## src/rtl/cache_arbiter.sv

```systemverilog
// Two-port round-robin arbiter that sequences one transaction at a time onto
// the single cache access port, with a watchdog for transactions that never complete.
module cache_arbiter #(
   parameter int AW      = 32,
   parameter int DW      = 32,
   parameter int TIMEOUT = 64
) (
   input  logic          clk,
   input  logic          rst_n,
   input  logic          req0_valid,
   input  logic          req0_rw,
   input  logic [AW-1:0] req0_addr,
   input  logic [DW-1:0] req0_wdata,
   output logic          req0_ready,
   output logic          req0_done,
   output logic [DW-1:0] req0_rdata,
   output logic          req0_err,
   input  logic          req1_valid,
   input  logic          req1_rw,
   input  logic [AW-1:0] req1_addr,
   input  logic [DW-1:0] req1_wdata,
   output logic          req1_ready,
   output logic          req1_done,
   output logic [DW-1:0] req1_rdata,
   output logic          req1_err,
   output logic          cache_valid,
   output logic          cache_rw,
   output logic [AW-1:0] cache_addr,
   output logic [DW-1:0] cache_wdata,
   input  logic          cache_ready,
   input  logic [DW-1:0] cache_rdata,
   output logic          busy
);

   typedef enum logic [1:0] {IDLE, BUSY, DONE} state_t;

   localparam bit          WD_EN   = (TIMEOUT != 0);
   localparam logic [15:0] WD_LAST = 16'(WD_EN ? TIMEOUT - 1 : 0);

   state_t        state;
   logic          last_gnt;
   logic          gnt_id;
   logic [15:0]   wd_cnt;
   logic          win;
   logic          accept;
   logic [DW-1:0] cap_data;

   // On a tie the port that was not granted last time wins.
   always_comb begin
      // NOTE: every variable written here gets a default first so no latch is inferred.
      win = 1'b0;
      if (req0_valid && req1_valid) win = ~last_gnt;
      else if (req1_valid)          win = 1'b1;
   end

   // Gated by rst_n so the ready strobes read 0 while reset is held.
   assign accept     = rst_n && (state == IDLE) && (req0_valid || req1_valid);
   assign req0_ready = accept && !win;
   assign req1_ready = accept && win;
   assign cap_data   = cache_rw ? '0 : cache_rdata;

   // NOTE: sequential state uses non-blocking assignments so all registers update together.
   always_ff @(posedge clk or negedge rst_n) begin
      if (!rst_n) begin
         state       <= IDLE;
         last_gnt    <= 1'b1;
         gnt_id      <= 1'b0;
         wd_cnt      <= '0;
         cache_valid <= 1'b0;
         cache_rw    <= 1'b0;
         cache_addr  <= '0;
         cache_wdata <= '0;
         busy        <= 1'b0;
         req0_done   <= 1'b0;
         req0_rdata  <= '0;
         req0_err    <= 1'b0;
         req1_done   <= 1'b0;
         req1_rdata  <= '0;
         req1_err    <= 1'b0;
      end else begin
         case (state)
            IDLE: begin
               if (accept) begin
                  cache_rw    <= win ? req1_rw    : req0_rw;
                  cache_addr  <= win ? req1_addr  : req0_addr;
                  cache_wdata <= win ? req1_wdata : req0_wdata;
                  gnt_id      <= win;
                  last_gnt    <= win;
                  wd_cnt      <= '0;
                  cache_valid <= 1'b1;
                  busy        <= 1'b1;
                  state       <= BUSY;
               end
            end
            BUSY: begin
               if (cache_ready) begin
                  req0_done   <= !gnt_id;
                  req1_done   <= gnt_id;
                  req0_rdata  <= gnt_id ? '0 : cap_data;
                  req1_rdata  <= gnt_id ? cap_data : '0;
                  req0_err    <= 1'b0;
                  req1_err    <= 1'b0;
                  cache_valid <= 1'b0;
                  state       <= DONE;
               end else if (WD_EN && wd_cnt == WD_LAST) begin
                  req0_done   <= !gnt_id;
                  req1_done   <= gnt_id;
                  req0_rdata  <= '0;
                  req1_rdata  <= '0;
                  req0_err    <= !gnt_id;
                  req1_err    <= gnt_id;
                  cache_valid <= 1'b0;
                  state       <= DONE;
               end else begin
                  wd_cnt <= wd_cnt + 16'd1;
               end
            end
            DONE: begin
               req0_done  <= 1'b0;
               req0_rdata <= '0;
               req0_err   <= 1'b0;
               req1_done  <= 1'b0;
               req1_rdata <= '0;
               req1_err   <= 1'b0;
               busy       <= 1'b0;
               state      <= IDLE;
            end
            default: state <= IDLE;
         endcase
      end
   end

endmodule

```

## config.mk

```make
export PLATFORM = asap7
export DESIGN_NAME = cache_arbiter
export DESIGN_NICKNAME = d
export VERILOG_FILES = /design/src/rtl/cache_arbiter.sv
export SDC_FILE = /design/constraint.sdc
export NUM_CORES = 1
export LEC_CHECK = 0
export BUFFER_PORTS_ARGS = -buffer_cell BUFx3_ASAP7_75t_R
export CAP_MARGIN = 20
export CORE_MARGIN = 3
export CORE_UTILIZATION = 48
export CORNER = TC
export DETAILED_ROUTE_END_ITERATION = 8
export PLACE_DENSITY_LB_ADDON = 0.25
export SKIP_CTS_REPAIR_TIMING = 1
export SYNTH_ARGS = -nofsm -noshare
export SYNTH_HDL_FRONTEND = slang
export SYNTH_SLANG_ARGS = --single-unit
```

## constraint.sdc

```tcl
# times in ps, capacitances in fF
create_clock -name clk -period 305 [get_ports clk]
set_input_delay 61 -clock clk [delete_from_list [all_inputs] [get_ports clk]]
set_output_delay 61 -clock clk [all_outputs]
set_load 5 [all_outputs]
```

==> reports/results.txt <==
# diodes: 0
cell taking the most area after synthesis: DFFASRHQNx1
failing checks: setup timing
largest net degree at the start of global routing: 78
status: finished, violations left
TritonCTS Buffers: 17
Placer Congestion: 0.574
post-route antenna net violation count: 0
# DRC: 0
critical setup path kind: register to primary output
maximum clock insertion buffer count: 2
final worst slack: -34.9 ps
worst slew pin tran: 208 ps
ratio of cells with drive above 1 in the final layout: 35.7%
Chip Height: 21.9 um
1st-iter DRT viols: 248
Vias/cell: 6.83
Syn Std Cell Area: 122 um^2
global-route wire length before repair: 5.46 mm
H-tree Lvls: 4
CP arrival: 279 ps
Final HPWL DP: 2.97 mm
Worst setup EP type: primary output
maximum VDD drop: 0.00674 V
Synth async-reset ratio: 100%
Horiz. Die Dim: 21.9 um
worst-skew pair later-pin latency: 86 ps
RSZ-0062 raised after global routing: true
Setup Skew: 6.83 ps
non-filler instance count after layout: 1,509
mean post-synth cell area: 0.134 um^2
number of distinct library cells after synthesis: 28
Setup Viol. Count Final: 3
# placed instances: 1,459
Critical Path Source: state[0]$_DFFE_PN0P_
fill cell total of the finished layout: 1,340
final critical-path required period: 340 ps
Fin Hold WS: 6.93 ps
RR Startpoint: wd_cnt[1]$_DFFE_PN0P_
drt first pass iters: 4
Leak: 135 nW
GRT overflow: 0
# rows: 58
P&R area growth vs syn: 36.9%
slew margin rel.: 35.0%
pwr/cell area: 14,300 mW/mm^2
Die ar.: 480 um^2
maxcap violations: 0
Synth Instances: 909
Final Util: 66.9%
count leader, synth: INVx1
Reg clk slew, reported paths: 19 ps
routed vias: 10,300
FMAX: 2.94 GHz
Pins Over Slew Limit: 0
vias in the first global route: 9,183
top cell type's share of synthesized area: 48.4%
pre-CTS WS: -17.5 ps
Synth area leaders: DFFASRHQNx1 48%, INVx1 7.8%, OA211x2 6.9%
Routed wire per std cell: 2.50 um
CTS tree: built
top_reg_cell synth: DFFASRHQNx1
CP max FO: 3
Nets: 1,547
CTS Root Cell: BUFx4
Synth top cells by count: 218 x INVx1, 155 x DFFASRHQNx1, 76 x AO21x1, 76 x NAND2x1, 72 x OA211x2
worst endpoint required time: 244 ps
Startpoint Class: register
fin crit share: 111%
Yosys reg bits: 155
# IOs: 304
HP Class: primary input to async pin
Final Hold Fails: 0
count of clock tree sinks: 155
sequential share of the synthesized area: 48.4%
Core Footprint: 249 um^2
Syn. warnings: 1
Starting Density: 48.9%
Port Buf Inserts: 303
gr usage total: 9.12%
drt total wl: 3.78 mm
area by class of cell:
cell class              count  area [um^2]  share of cell area, %
well taps                 116         3.38                   2.03
repair buffers            370         34.0                   20.4
clock buffers              19         3.72                   2.23
flip-flops and latches    155         58.8                   35.3
inverters                 218         9.54                   5.73
clock inverters            13         1.76                   1.06
multi-input cells         463         48.5                   29.1
tie cells                 155         6.78                   4.07
critical path: stages, from the launching register on:
cell and delay [ps]:
DFFASRHQNx1 65, OA211x2 47, BUFx3 23, NAND2x2 14
NOR2x2 20, BUFx6f 23
metrics by stage:
| step | power (mW) | area [um^2] | TNS (ps) |
|---|---|---|---|
| 2_1_floorplan | 1.44 | 128 | -1.15 |
| 5_1_grt | 2.45 | 166 | -121 |
| 4_1_cts | 2.35 | 164 | -150 |
| 6_report | 2.37 | 166 | -63.7 |
| 3_5_place_dp | 1.82 | 159 | -180 |
| 3_3_place_gp | 1.81 | 159 | -134 |
routing by layer:
metal | GRT usage, % | share of wire, % | wire (um)
M2 | 18.0 | 30 | 1150
M5 | 5.47 | 9.5 | 359
M6 | 0 | 0 | 0
M3 | 15.5 | 42 | 1570
M7 | 0 | 0 | 0
M4 | 6.77 | 19 | 700
final timing paths:
check | to | slack, ps | cells after the start
setup / recovery | req1_ready | -35 | 5
hold / removal | req0_done$_DFFE_PN0P_ | 7 | 2
setup reg to reg | wd_cnt[10]$_DFFE_PN0P_ | -1 | 7
hold reg to reg | req0_rdata[28]$_DFFE_PN0P_ | 56 | 1
max in group asynchronous | last_gnt$_DFFE_PN1P_ | 129 | 3
min in group clk | cache_wdata[27]$_DFFE_PN0P_ | 11 | 4
cell families (layout without fill, tap and decap cells):
family | count (synthesis) | after routing | synth area share [%]
DFF | 155 | 155 | 48.4
AOI/OAI and AO/OA | 235 | 235 | 21.0
other | 1 | 155 | 0.0360
buffers and inverters | 291 | 620 | 12.3
and+or+nand+nor | 227 | 228 | 18.3
sequential cells by signal (all words and copies together), names as in the netlist, 2 cells and up:
name	flops
req0_rdata	32
req1_rdata	32
cache_addr	32
cache_wdata	32
wd_cnt	16
state	2
where the power goes:
| part | internal [mW] | switching [mW] | total (mW) |
|---|---|---|---|
| registers | 0.671 | 0.102 | 0.773 |
| clock network | 0.277 | 0.262 | 0.539 |
| logic | 0.424 | 0.637 | 1.06 |
layout by cell type, fill, tap and decap left out, types with 2 or more instances in the layout:
master,instances
OAI21x1,10
BUFx10,19
AND2x2,7
AO21x1,75
NOR3x1,3
INVx3,2
NAND2x2,2
OA211x2,72
BUFx6f,15
AND3x1,35
DFFASRHQNx1,155
AND2x4,3
OR3x1,7
NOR2x2,2
INVx6,4
INVx5,3
INVx4,2
BUFx8,2
NOR2x1,7
INVx1,218
TIEHIx1,155
BUFx4,3
NAND2x1,74
AOI21x1,67
OR4x1,9
OR5x1,12
AOI211x1,2
AND5x1,55
AOI22x1,3
OR2x2,3
AND4x1,7
BUFx3,349
AO21x2,2
No activity file was read; power rests on OpenSTA's default activity.
